--- config.mk ---
export PLATFORM = ihp-sg13g2
export DESIGN_NAME = sram_word_array_flat
export DESIGN_NICKNAME = d
export VERILOG_FILES = /design/src/rtl/sram_pkg.sv /design/src/rtl/sram_word_array_if.sv /design/src/rtl/sram_row.sv /design/src/rtl/sram_word_array.sv /design/src/flat_wrapper.sv
export SDC_FILE = /design/constraint.sdc
export NUM_CORES = 1
export LEC_CHECK = 0
export ABC_AREA = 1
export BUFFER_PORTS_ARGS = -buffer_cell sg13g2_buf_2
export CAP_MARGIN = 15
export CORE_MARGIN = 24
export CORE_UTILIZATION = 55
export DETAILED_ROUTE_END_ITERATION = 10
export PLACE_DENSITY = 0.9
export SLEW_MARGIN = 20
export SYNTH_ARGS = -nofsm -noshare
export SYNTH_HDL_FRONTEND = slang
export SYNTH_SLANG_ARGS = --single-unit
--- constraint.sdc ---
create_clock -name clk -period 1 [get_ports clk]
set_input_delay 0.1 -clock clk [delete_from_list [all_inputs] [get_ports clk]]
set_output_delay 0.1 -clock clk [all_outputs]
set_load 0.01 [all_outputs]
--- src/rtl/sram_pkg.sv ---
// Shared types and constants for the sram_word_array slice.
// Optional parity storage is controlled by the SRAM_PARITY_EN macro.
package sram_pkg;

  typedef enum logic [1:0] {
    CLEAR = 2'd0,
    IDLE  = 2'd1,
    WRITE = 2'd2,
    READ  = 2'd3
  } sram_state_t;

  localparam logic R_W_WRITE = 1'b1;

endpackage

--- src/rtl/sram_word_array_if.sv ---
// Request/response bus between the memory controller (master) and sram_word_array (slave).
// The perr response exists only when SRAM_PARITY_EN is defined.
interface sram_word_array_if #(
  parameter int DATA_W = 8,
  parameter int ADDR_W = 4
);

  logic              sel;
  logic              r_w;
  logic [ADDR_W-1:0] addr;
  logic [DATA_W-1:0] in;
  logic              busy;
  logic [DATA_W-1:0] out;
  logic              out_valid;
  logic              addr_err;
`ifdef SRAM_PARITY_EN
  logic              perr;
`endif

  modport master (
    output sel, r_w, addr, in,
    input  busy, out, out_valid, addr_err
`ifdef SRAM_PARITY_EN
    , input perr
`endif
  );

  modport slave (
    input  sel, r_w, addr, in,
    output busy, out, out_valid, addr_err
`ifdef SRAM_PARITY_EN
    , output perr
`endif
  );

endinterface

--- src/rtl/sram_row.sv ---
// One storage word: loads d on a clock edge with we=1, otherwise holds.
module sram_row #(
  parameter int W = 8
) (
  input  logic         clk,
  input  logic         we,
  input  logic [W-1:0] d,
  output logic [W-1:0] q
);

  // NOTE: storage has no reset; its contents are defined by the CLEAR sweep instead.
  always_ff @(posedge clk) begin
    if (we) q <= d;
  end

endmodule

--- src/rtl/sram_word_array.sv ---
// DEPTH x DATA_W word array with FSM-sequenced access, busy handshake and post-reset clear.
// Define SRAM_PARITY_EN to store an even-parity bit per word and report perr on reads.
module sram_word_array
  import sram_pkg::*;
#(
  parameter int DATA_W = 8,
  parameter int ADDR_W = 4,
  parameter int DEPTH  = 16
) (
  input logic              clk,
  input logic              rst_n,
  sram_word_array_if.slave bus
);

`ifdef SRAM_PARITY_EN
  localparam int WORD_W = DATA_W + 1;
`else
  localparam int WORD_W = DATA_W;
`endif

  localparam logic [ADDR_W-1:0] LAST_PTR = ADDR_W'(DEPTH - 1);
  localparam logic [ADDR_W:0]   DEPTH_V  = (ADDR_W + 1)'(DEPTH);

  sram_state_t       state_q, state_d;
  logic [ADDR_W-1:0] ptr_q;
  logic [ADDR_W-1:0] addr_q;
  logic [DATA_W-1:0] data_q;
  logic [DATA_W-1:0] out_q;
  logic              out_valid_q;
  logic              addr_err_q;
  logic              accept;

  logic [WORD_W-1:0] word_q [DEPTH];
  logic [DEPTH-1:0]  row_we;
  logic [WORD_W-1:0] wr_word;
  logic [WORD_W-1:0] wr_data_word;
  logic [WORD_W-1:0] rd_word;

  assign accept = (state_q == IDLE) && bus.sel;

`ifdef SRAM_PARITY_EN
  logic perr_q;
  assign wr_data_word = {^data_q, data_q};
  assign bus.perr     = perr_q;
`else
  assign wr_data_word = data_q;
`endif

  always_ff @(posedge clk or negedge rst_n) begin
    if (!rst_n) begin
      state_q <= CLEAR;
    end else begin
      // NOTE: sequential state uses non-blocking assignments so every flop samples pre-edge values.
      state_q <= state_d;
    end
  end

  // NOTE: every output of this block gets a default first, so no path infers a latch.
  always_comb begin
    state_d = state_q;
    unique case (state_q)
      CLEAR:   if (ptr_q == LAST_PTR) state_d = IDLE;
      IDLE:    if (bus.sel) state_d = (bus.r_w == R_W_WRITE) ? WRITE : READ;
      WRITE:   state_d = IDLE;
      READ:    state_d = IDLE;
      default: state_d = CLEAR;
    endcase
  end

  always_ff @(posedge clk or negedge rst_n) begin
    if (!rst_n) begin
      ptr_q       <= '0;
      addr_q      <= '0;
      data_q      <= '0;
      out_q       <= '0;
      out_valid_q <= 1'b0;
      addr_err_q  <= 1'b0;
`ifdef SRAM_PARITY_EN
      perr_q      <= 1'b0;
`endif
    end else begin
      out_valid_q <= 1'b0;
      addr_err_q  <= 1'b0;
`ifdef SRAM_PARITY_EN
      perr_q      <= 1'b0;
`endif
      if (state_q == CLEAR) begin
        ptr_q <= (ptr_q == LAST_PTR) ? '0 : ptr_q + 1'b1;
      end
      // addr_err_q is high exactly for the WRITE/READ cycle of an out-of-range request.
      if (accept) begin
        addr_q     <= bus.addr;
        data_q     <= bus.in;
        addr_err_q <= ({1'b0, bus.addr} >= DEPTH_V);
      end
      if (state_q == READ) begin
        out_valid_q <= 1'b1;
        out_q       <= addr_err_q ? '0 : rd_word[DATA_W-1:0];
`ifdef SRAM_PARITY_EN
        perr_q      <= !addr_err_q && (^rd_word);
`endif
      end
    end
  end

  always_comb begin
    row_we  = '0;
    wr_word = '0;
    if (state_q == WRITE) wr_word = wr_data_word;
    for (int i = 0; i < DEPTH; i++) begin
      row_we[i] = ((state_q == CLEAR) && (ptr_q == ADDR_W'(i))) ||
                  ((state_q == WRITE) && !addr_err_q && (addr_q == ADDR_W'(i)));
    end
  end

  assign rd_word = addr_err_q ? '0 : word_q[addr_q];

  for (genvar g = 0; g < DEPTH; g++) begin : g_row
    sram_row #(.W(WORD_W)) u_row (
      .clk (clk),
      .we  (row_we[g]),
      .d   (wr_word),
      .q   (word_q[g])
    );
  end

  assign bus.busy      = (state_q != IDLE);
  assign bus.out       = out_q;
  assign bus.out_valid = out_valid_q;
  assign bus.addr_err  = addr_err_q;

endmodule

--- src/flat_wrapper.sv ---
// flat-port wrapper written by rule: the top's interface ports become plain ports
module sram_word_array_flat import sram_pkg::*;
#(
  parameter int DATA_W = 8,
  parameter int ADDR_W = 4,
  parameter int DEPTH  = 16
)
  (clk, rst_n, bus_sel, bus_r_w, bus_addr, bus_in, bus_busy, bus_out, bus_out_valid, bus_addr_err);
  sram_word_array_if #(.DATA_W(DATA_W), .ADDR_W(ADDR_W)) bus_i ();
  input logic clk;
  input logic rst_n;
  input wire logic [$bits(bus_i.sel)-1:0] bus_sel;
  input wire logic [$bits(bus_i.r_w)-1:0] bus_r_w;
  input wire logic [$bits(bus_i.addr)-1:0] bus_addr;
  input wire logic [$bits(bus_i.in)-1:0] bus_in;
  output wire logic [$bits(bus_i.busy)-1:0] bus_busy;
  output wire logic [$bits(bus_i.out)-1:0] bus_out;
  output wire logic [$bits(bus_i.out_valid)-1:0] bus_out_valid;
  output wire logic [$bits(bus_i.addr_err)-1:0] bus_addr_err;
  assign bus_i.sel = bus_sel;
  assign bus_i.r_w = bus_r_w;
  assign bus_i.addr = bus_addr;
  assign bus_i.in = bus_in;
  assign bus_busy = bus_i.busy;
  assign bus_out = bus_i.out;
  assign bus_out_valid = bus_i.out_valid;
  assign bus_addr_err = bus_i.addr_err;
  sram_word_array #(.DATA_W(DATA_W), .ADDR_W(ADDR_W), .DEPTH(DEPTH)) u_core (.clk(clk), .rst_n(rst_n), .bus(bus_i));
endmodule
==> results of run 1 <==
routing by layer:
metal	vias to the layer above	part of all wire (%)
Metal1	3530	-
Metal2	3982	44
Metal5	-	0.46
Metal4	55	23
Metal3	1047	33
tightest hold or removal path: stages:
cell and delay, ns:
dlygate4sd3_1 0.35, buf_2 0.08, mux2_1 0.09
flip-flops by register name, summed over array words and instances, names as in the netlist:
name	flops
u_core.addr_q	4
u_core.bus.out	8
u_core.bus.out_valid	1
u_core.data_q	8
u_core.g_row.u_row.q	128
u_core.ptr_q	4
u_core.state_q	2
Yosys cell counts (all sizes together):
cell type	instances
a21o	1
nand2	254
tielo	1
nand3	88
tiehi	1
o21ai	70
xor2	1
mux2	73
buf	64
nor3	3
dfrbpq	155
inv	83
xnor2	3
nor2	84
nor2b	17
logic make-up after synthesis:
group                     after synthesis
AOI/OAI and AO/OA                      71
xor gates and xnor gates                4
buffers and inverters                 147
DFF                                   155
muxes                                  73
other                                   2
and+or+nand+nor                       446
timing repair:
item                                    CTS  global route
setup buffers                            29            23
resized for setup                       154           127
endpoints found under the setup margin  149           146
hold endpoints to repair                 15             0
pin swaps                                32            51
hold buffers                             15             0
per-stage QoR:
step,util [%],setup WS (ns)
global route,78.5,-0.444
detailed placement,65.2,-0.204
floorplan,-,-0.0415
CTS,75.7,-0.195
finish,78.5,-0.435
global placement,65.2,-0.165
how the worst min path moves through the flow:
stage | start | endpoint | slack (ns) | cells after the start
finish | bus_in[5] | u_core.data_q[5]$_DFFE_PN0P_ | 0.30 | 3
global route | rst_n | u_core.bus.out[6]$_DFFE_PN0P_ | 0.28 | 2
CTS | bus_in[7] | u_core.data_q[7]$_DFFE_PN0P_ | 0.27 | 3
detailed placement | bus_addr[1] | u_core.addr_q[1]$_DFFE_PN0P_ | 0.28 | 3
global placement | bus_addr[3] | u_core.addr_q[3]$_DFFE_PN0P_ | 0.28 | 3
floorplan | rst_n | u_core.addr_q[0]$_DFFE_PN0P_ | 0.20 | 0
final cells by class:
| class | count | area, um2 |
|---|---|---|
| Sequential cell | 155 | 7600 |
| Clock buffer | 49 | 1500 |
| Timing Repair Buffer | 231 | 3400 |
| Inverter | 83 | 484 |
| Multi-Input combinational cell | 594 | 6210 |
| Tie cell | 129 | 936 |
| Clock inverter | 5 | 27.2 |
| Fill cell | 789 | 5520 |
report_power, final:
part	switching [uW]	internal [uW]	total, uW
Sequential	992	11000	12000
Clock	2390	4770	7150
Combinational	4500	3890	8390
==> flow_metrics.env, run 1 <==
export IMPL_grt_max_degree=17
export IMPL_ctsLongestPathBuffers=3
export IMPL_grt_use_metal2_pct=33.2
export IMPL_drv_slew=0
export IMPL_cp_top_family="simple AND/OR/NAND/NOR gates"
export IMPL_startpoint="u_core.addr_q[1]$_DFFE_PN0P_"
export IMPL_antennaDiodeCount=0
export IMPL_clk_latency_ns=0.39
export IMPL_finalCritPeriodShare_pct=144
export IMPL_crit_buf_inv=4
export IMPL_path_class="reg2reg"
export IMPL_wl_metal3_mm=15.7
export IMPL_die_x_um=210
export IMPL_r2r_end="u_core.g_row[8].u_row.q[2]$_DFFE_PP_"
export IMPL_drtPass1Iterations=5
export IMPL_grt_pass1_wl_mm=62.7
export IMPL_status="finished with violations"
export IMPL_drt_iter0_drc=1198
export IMPL_synth_compound_area_share_pct=4.49
export IMPL_wl_metal2_mm=21.1
export IMPL_r2r_start="u_core.addr_q[1]$_DFFE_PN0P_"
export IMPL_path_cells="nor2_2, buf_1, buf_8, nand3_1, nand2_2, buf_8, buf_1, o21ai_1"
export IMPL_grt_busiest_layer="Metal2"
export IMPL_critPathLaunchType="flop"
export IMPL_grt_use_total_pct=12.9
export IMPL_io_buffers=25
export IMPL_final_area_um2=20200
export IMPL_syn_to_final_growth_pct=39.8
export IMPL_ys_top_cells_by_area="dfrbpq_1 (53%), nand2_1 (12%), mux2_1 (9.2%)"
export IMPL_finalClockSkew_ns=0.0205
export IMPL_crit_slowest_cell="dfrbpq_2"
export IMPL_overflow=0
export IMPL_ys_seq_elements=155
export IMPL_cap_viol_max_count=0
export IMPL_metal4_usage_pct=5.94
export IMPL_mostFrequentLayoutCell="dfrbpq_1"
export IMPL_dr_wl_metal4_mm=11.3
export IMPL_routed_wirelength_mm=48.4
export IMPL_synth_simple_gate_area_share_pct=24.3
export IMPL_place_gp_congestion=0.493
export IMPL_metal3_usage_pct=15.1
export IMPL_die_area_um2=44100
export IMPL_finalHoldViolCount=0
export IMPL_final_cell_mix="dfrbpq_1 (150), nand2_1 (132), tiehi (128), nand2_2 (122), buf_8 (108)"
export IMPL_synthCells=898
export IMPL_place_area_um2=16700
export IMPL_netlist_area_um2=14400
export IMPL_row_count=42
export IMPL_vias=8614
export IMPL_r2r_cells=8
export IMPL_synth_xor_area_share_pct=0.403
export IMPL_core_area_um2=25700
export IMPL_yosysUniqueCellTypes=23
export IMPL_hpwl_mm=21.7
export IMPL_worstPathArrival_ns=1.70
export IMPL_placed_cells=1129
export IMPL_ys_warn_count=1
export IMPL_die_y_um=210
export IMPL_drv_fanout=1
export IMPL_synth_area_per_cell_um2=16.1
export IMPL_max_stage_delay_ns=0.24
export IMPL_setup_viol=151
export IMPL_min_period_ns=1.44
export IMPL_cts_max_level=5
export IMPL_drc=0
export IMPL_setup_slack_ns=-0.435
export IMPL_slew_headroom_pct=87.9
export IMPL_start_util_pct=56.2
export IMPL_grt_pass1_vias=7879
export IMPL_hp_class="in2reg"
export IMPL_wl_per_cell_um=38.9
export IMPL_cts_root_buf="buf_8"
export IMPL_worstSetupEndpoint="u_core.g_row[8].u_row.q[2]$_DFFE_PP_"
export IMPL_clock_fmax_mhz=697
export IMPL_cts_tree="done"
export IMPL_required_ns=1.26
export IMPL_total_power_uw=27500
export IMPL_tns_ns=-43.16
export IMPL_yosys_area_top_type_share_pct=52.6
export IMPL_cts_buffers=49
export IMPL_ir_worst_vdd_uv=73600
export IMPL_fin_cells=1246
export IMPL_viasPerCell=6.91
export IMPL_nWellTaps=0
export IMPL_failed_checks="fanout limit, setup timing"
export IMPL_layout_drive_gt1_share_pct=33.8
export IMPL_cp_depth=8
export IMPL_ant_nets=0
export IMPL_yosysTopAreaCell="dfrbpq_1"
export IMPL_rsz0062_at_grt="true"
export IMPL_io_pins=27
export IMPL_power_density_nw_per_um2=1360
export IMPL_holdWs_ns=0.299
export IMPL_cts_reportedPaths_clkPinSlew_ns=0.03
export IMPL_yosysSeqAreaShare_pct=52.6
export IMPL_clock_sinks=155
export IMPL_r2r_setup_slack_ns=-0.44
export IMPL_p_leak_uw=0.581
export IMPL_nets=1259
export IMPL_muxShareOfSynthArea_pct=9.18
export IMPL_antenna_found_initial=0
export IMPL_synth_comb_area_leader="simple AND/OR/NAND/NOR gates"
export IMPL_cp_max_fo=7
export IMPL_worst_slew_pin_slew_ns=0.304
export IMPL_cp_end_kind="flop"
Note: power is estimated with default switching activity, not from simulation.
==> run 2, diff against run 1 <==
MAX_ROUTING_LAYER = Metal4   (was not set)
==> flow_metrics.env, run 2 (same netlist as run 1, synthesis figures left out) <==
export IMPL_top_register="u_core.g_row.u_row.q"
export IMPL_clock_fmax_mhz=712
export IMPL_dr_wl_metal4_mm=12.9
export IMPL_path_class="reg2reg"
export IMPL_die_x_um=210
export IMPL_io_pins=27
export IMPL_cts_tree="done"
export IMPL_hp_class="in2async"
export IMPL_die_y_um=210
export IMPL_multi_input_area_um2=6250
export IMPL_r2r_cells=12
export IMPL_cp_max_fo=6
export IMPL_mostFrequentLayoutCell="dfrbpq_1"
export IMPL_drv_slew=0
export IMPL_max_stage_delay_ns=0.26
export IMPL_drt_iter0_drc=1398
export IMPL_viasPerCell=7.17
export IMPL_largest_reg_flops=128
export IMPL_cts_max_level=5
export IMPL_p_leak_uw=0.577
export IMPL_r2r_end="u_core.bus.out[3]$_DFFE_PN0P_"
export IMPL_rsz0062_at_grt="true"
export IMPL_ctsLongestPathBuffers=3
export IMPL_cpMostUsedCell="nand2_2"
export IMPL_power_frac_clock_pct=25.9
export IMPL_antenna_found_initial=0
export IMPL_finalHoldViolCount=0
export IMPL_min_period_ns=1.41
export IMPL_r2r_start="u_core.addr_q[1]$_DFFE_PN0P_"
export IMPL_cp_end_kind="flop"
export IMPL_grt_use_total_pct=17.8
export IMPL_clk_latency_ns=0.39
export IMPL_startpoint="u_core.addr_q[1]$_DFFE_PN0P_"
export IMPL_failed_checks="fanout limit, setup timing"
export IMPL_worst_slew_pin_slew_ns=0.303
export IMPL_n_fill_cell=771
export IMPL_p_comb_share_pct=31.2
export IMPL_ir_worst_vdd_uv=32800
export IMPL_syn_to_final_growth_pct=41.0
export IMPL_status="finished with violations"
export IMPL_ant_nets=0
export IMPL_register_area_um2=7600
export IMPL_nets=1261
export IMPL_final_cell_mix="dfrbpq_1 (151), nand2_2 (132), tiehi (128), nand2_1 (122), buf_8 (115)"
export IMPL_overflow=0
export IMPL_row_count=42
export IMPL_drc=0
export IMPL_crit_slowest_cell="dfrbpq_2"
export IMPL_final_area_um2=20300
export IMPL_clock_sinks=155
export IMPL_wl_metal3_mm=16.8
export IMPL_critPathLaunchType="flop"
export IMPL_finalCritPeriodShare_pct=141
export IMPL_power_density_nw_per_um2=1380
export IMPL_r2r_setup_slack_ns=-0.41
export IMPL_p_sw_share_pct=29.3
export IMPL_path_cells="inv_4, nor2_2, buf_8, buf_1, nand2_2, nand2_2, nor2_1, nor2_1, nor2_1, nand2_2, nand2_2, nand2_2"
export IMPL_power_internal_uw=19800
export IMPL_place_area_um2=16700
export IMPL_die_area_um2=44100
export IMPL_pwr_share_seq_pct=42.9
export IMPL_finalClockSkew_ns=0.0123
export IMPL_cts_reportedPaths_clkPinSlew_ns=0.03
export IMPL_start_util_pct=56.2
export IMPL_cap_viol_max_count=0
export IMPL_cts_buffers=49
export IMPL_nWellTaps=0
export IMPL_antennaDiodeCount=0
export IMPL_required_ns=1.27
export IMPL_grt_pass1_wl_mm=62.9
export IMPL_cts_root_buf="buf_8"
export IMPL_vias=8947
export IMPL_switchingPower_uw=8220
export IMPL_grt_pass1_vias=7923
export IMPL_routed_wirelength_mm=51.8
export IMPL_core_area_um2=25700
export IMPL_place_gp_congestion=0.606
export IMPL_tns_ns=-39.46
export IMPL_wl_metal2_mm=22.1
export IMPL_setup_slack_ns=-0.405
export IMPL_hpwl_mm=21.7
export IMPL_wl_per_cell_um=41.5
export IMPL_slew_headroom_pct=87.9
export IMPL_drv_fanout=1
export IMPL_worstPathArrival_ns=1.67
export IMPL_layout_drive_gt1_share_pct=35.0
export IMPL_setup_viol=144
export IMPL_grt_max_degree=17
export IMPL_io_buffers=25
export IMPL_drtPass1Iterations=5
## run 2: cell count changes in the layout (fill, tap and decap cells not counted)
| cell | before | now |
|---|---|---|
| nand2_1 | 132 | 122 |
| nand2_2 | 122 | 132 |
| buf_8 | 108 | 115 |
| buf_2 | 67 | 63 |
| buf_1 | 62 | 59 |
| buf_4 | 7 | 9 |
| nor2_1 | 20 | 18 |
| nor2_2 | 64 | 66 |
| dfrbpq_1 | 150 | 151 |
| dfrbpq_2 | 5 | 4 |
| inv_1 | 78 | 77 |
| inv_2 | 6 | 7 |
| nor2b_1 | 4 | 5 |
| nor2b_2 | 13 | 12 |
## run 2: how the worst max path moves through the flow
stage	endpoint	slack [ns]
final	u_core.bus.out[3]$_DFFE_PN0P_	-0.41
after global routing	u_core.g_row[7].u_row.q[5]$_DFFE_PP_	-0.39
after CTS	u_core.g_row[15].u_row.q[6]$_DFFE_PP_	-0.20
after detailed placement	u_core.bus.out[4]$_DFFE_PN0P_	-0.20
after global placement	u_core.g_row[7].u_row.q[0]$_DFFE_PP_	-0.16
after floorplan	u_core.g_row[7].u_row.q[6]$_DFFE_PP_	-0.04
## run 2: layout make-up
class | count | area share, %
tie cells | 129 | 4.60
clock buffers | 49 | 7.40
inverters | 83 | 2.39
multi-input cells | 594 | 30.7
flip-flops and latches | 155 | 37.4
clock inverters | 5 | 0.134
repair buffers | 233 | 17.4
## run 2: metrics by stage
| step | worst slack, ns | hold slack (ns) | power, uW | util [%] | std cells |
|---|---|---|---|---|---|
| global route | -0.392 | 0.271 | 28400 | 79.2 | 1248 |
| global placement | -0.165 | 0.279 | 17000 | 65.2 | 1129 |
| finish | -0.405 | 0.298 | 28000 | 79.2 | 1248 |
| detailed placement | -0.204 | 0.283 | 17300 | 65.2 | 1129 |
| CTS | -0.195 | 0.274 | 25500 | 75.7 | 1225 |
| floorplan | -0.0415 | 0.197 | 14800 | - | 1025 |
## run 2: critical path: cells and delay by family (launching register included)
family,cells,cell delay (ns)
AND/OR/NAND/NOR,9,0.71
flip-flops,1,0.26
buffers and inverters,3,0.32
## run 2: power by group through the flow
stage                     sequential [uW]  clock [uW]  combinational [uW]
after floorplan                     11500           0                3360
after global placement              11700           0                5330
after detailed placement            11800           0                5530
after CTS                           11800        6950                6750
after global routing                12100        7440                8920
final                               12000        7260                8750
## run 2: repair_timing
| action | in CTS | in global routing |
|---|---|---|
| pin swaps | 32 | 52 |
| hold buffers | 15 | 0 |
| cloned | 0 | 0 |
| resized for setup | 154 | 152 |
| hold endpoints to repair | 15 | 0 |
| endpoints found under the setup margin | 149 | 144 |
| setup buffers | 29 | 29 |
## run 2: routing by layer
metal	share of wire (%)	global-route usage, %
Metal2	43	33.0
Metal3	32	15.1
Metal4	25	6.08
Metal5	0	-
==> run 3, diff against run 2 <==
CORE_UTILIZATION = 56   (was 55)
CTS_BUF_LIST = sg13g2_buf_4   (was not set)
PLACE_DENSITY = 0.91   (was 0.9)
==> flow_metrics.env, run 3 (same netlist as run 1, synthesis figures left out) <==
export IMPL_total_power_uw=24400
export IMPL_critPathLaunchType="flop"
export IMPL_hp_class="in2reg"
export IMPL_hpwl_mm=22.7
export IMPL_min_period_ns=1.41
export IMPL_antenna_found_initial=0
export IMPL_grt_busiest_layer="Metal2"
export IMPL_multi_input_area_um2=6300
export IMPL_grt_use_metal2_pct=34.9
export IMPL_io_buffers=25
export IMPL_worst_slew_pin_slew_ns=0.393
export IMPL_grt_max_degree=17
export IMPL_cts_buffers=49
export IMPL_switchingPower_uw=7530
export IMPL_nWellTaps=0
export IMPL_ctsLongestPathBuffers=3
export IMPL_cts_root_buf="buf_4"
export IMPL_rsz0062_at_grt="true"
export IMPL_cp_max_fo=5
export IMPL_worstPathArrival_ns=1.64
export IMPL_cts_max_level=5
export IMPL_layout_drive_gt1_share_pct=36.0
export IMPL_cap_viol_max_count=0
export IMPL_finalHoldViolCount=0
export IMPL_p_comb_share_pct=35.3
export IMPL_drt_iter0_drc=1038
export IMPL_io_pins=27
export IMPL_drc=0
export IMPL_grt_use_total_pct=18.4
export IMPL_power_frac_clock_pct=15.6
export IMPL_metal4_usage_pct=5.83
export IMPL_drv_slew=0
export IMPL_grt_pass1_wl_mm=62.6
export IMPL_failed_checks="fanout limit, setup timing"
export IMPL_routed_wirelength_mm=50.5
export IMPL_power_density_nw_per_um2=1230
export IMPL_required_ns=1.23
export IMPL_antennaDiodeCount=0
export IMPL_metal3_usage_pct=15.4
export IMPL_finalCritPeriodShare_pct=141
export IMPL_pwr_share_seq_pct=49.1
export IMPL_setup_viol=152
export IMPL_clk_latency_ns=0.43
export IMPL_power_internal_uw=16800
export IMPL_status="finished with violations"
export IMPL_grt_pass1_vias=7791
export IMPL_wl_per_cell_um=40.4
export IMPL_overflow=0
export IMPL_p_leak_uw=0.542
export IMPL_cp_end_kind="flop"
export IMPL_vias=8861
export IMPL_mostFrequentLayoutCell="dfrbpq_1"
export IMPL_largest_reg_flops=128
export IMPL_place_gp_congestion=0.628
export IMPL_top_register="u_core.g_row.u_row.q"
export IMPL_drv_fanout=1
export IMPL_register_area_um2=7600
export IMPL_slew_headroom_pct=84.3
export IMPL_viasPerCell=7.09
export IMPL_die_x_um=208
export IMPL_core_area_um2=24800
export IMPL_die_area_um2=43500
export IMPL_dp_slack_ns=-0.221
export IMPL_clock_sinks=155
export IMPL_drtPass1Iterations=5
export IMPL_path_class="reg2reg"
export IMPL_n_fill_cell=740
export IMPL_syn_to_final_growth_pct=37.3
export IMPL_start_util_pct=58.0
export IMPL_cts_reportedPaths_clkPinSlew_ns=0.06
export IMPL_ir_worst_vdd_uv=24200
export IMPL_row_count=41
export IMPL_finalClockSkew_ns=0.0231
export IMPL_clock_fmax_mhz=709
export IMPL_setup_slack_ns=-0.411
export IMPL_final_cell_mix="dfrbpq_1 (149), nand2_2 (144), tiehi (128), nand2_1 (110), nand3_1 (88)"
export IMPL_die_y_um=208
export IMPL_p_sw_share_pct=30.9
export IMPL_ant_nets=0
export IMPL_cts_tree="done"
export IMPL_nets=1262
==> run 3: worst max-delay path, cell delays in order (launching register included) <==
cell and delay, ns:
dfrbpq_2 0.26, inv_2 0.07, buf_4 0.11, nor3_2 0.14
buf_1 0.11, nand2_1 0.05, o21ai_1 0.08, buf_8 0.14
buf_8 0.08, nand2_2 0.04, o21ai_1 0.13
==> run 3: cell type report <==
| class | instances | share of cell area (%) |
|---|---|---|
| multi-input cells | 594 | 31.8 |
| inverters | 83 | 2.45 |
| flip-flops and latches | 155 | 38.4 |
| clock inverters | 6 | 0.165 |
| repair buffers | 234 | 18.9 |
| clock buffers | 49 | 3.59 |
| tie cells | 129 | 4.73 |
==> run 3: layer usage <==
layer	vias up	wire length, um
Metal4	0	11800
Metal1	3525	-
Metal3	1260	17200
Metal5	-	0
Metal2	4076	21400
==> run 3: per-stage QoR <==
stage          TNS [ns]  hold WS, ns  utilization [%]  instances  area, um2
3_5_place_dp     -18.71        0.284             67.3       1130      16700
3_3_place_gp     -11.61        0.280             67.3       1130      16700
2_1_floorplan    -0.405        0.197                -       1025      15400
5_1_grt          -43.64        0.208             79.7       1250      19800
6_report         -41.20        0.231             79.7       1250      19800
4_1_cts          -12.87        0.246             76.6       1236      19000
==> run 3: power by group through the flow <==
stage / clock [uW] / sequential, uW / combinational (uW)
after detailed placement: 0 / 11800 / 5480
after floorplan: 0 / 11500 / 3360
after CTS: 3390 / 11700 / 6720
after global routing: 3930 / 12000 / 8800
after global placement: 0 / 11700 / 5260
final: 3790 / 12000 / 8600
==> run 3: repair_timing <==
item | in CTS | in global routing
pin swaps | 46 | 57
endpoints found under the hold margin | 14 | 0
resized for setup | 195 | 130
hold buffers | 15 | 0
gates cloned | 0 | 0
endpoints found under the setup margin | 149 | 151
setup buffers | 38 | 23
==> run 3: final timing paths <==
check	to	depth (start not counted)	startpoint	slack, ns
setup / recovery	u_core.g_row[15].u_row.q[7]$_DFFE_PP_	10	u_core.addr_q[1]$_DFFE_PN0P_	-0.41
hold / removal	u_core.addr_q[3]$_DFFE_PN0P_	4	bus_addr[3]	0.23
setup reg to reg	u_core.g_row[15].u_row.q[7]$_DFFE_PP_	10	u_core.addr_q[1]$_DFFE_PN0P_	-0.41
hold reg to reg	u_core.g_row[7].u_row.q[0]$_DFFE_PP_	2	u_core.g_row[7].u_row.q[0]$_DFFE_PP_	0.30
max in group asynchronous	u_core.addr_q[3]$_DFFE_PN0P_	3	rst_n	0.27
min in group asynchronous	u_core.bus.out[0]$_DFFE_PN0P_	2	rst_n	0.26
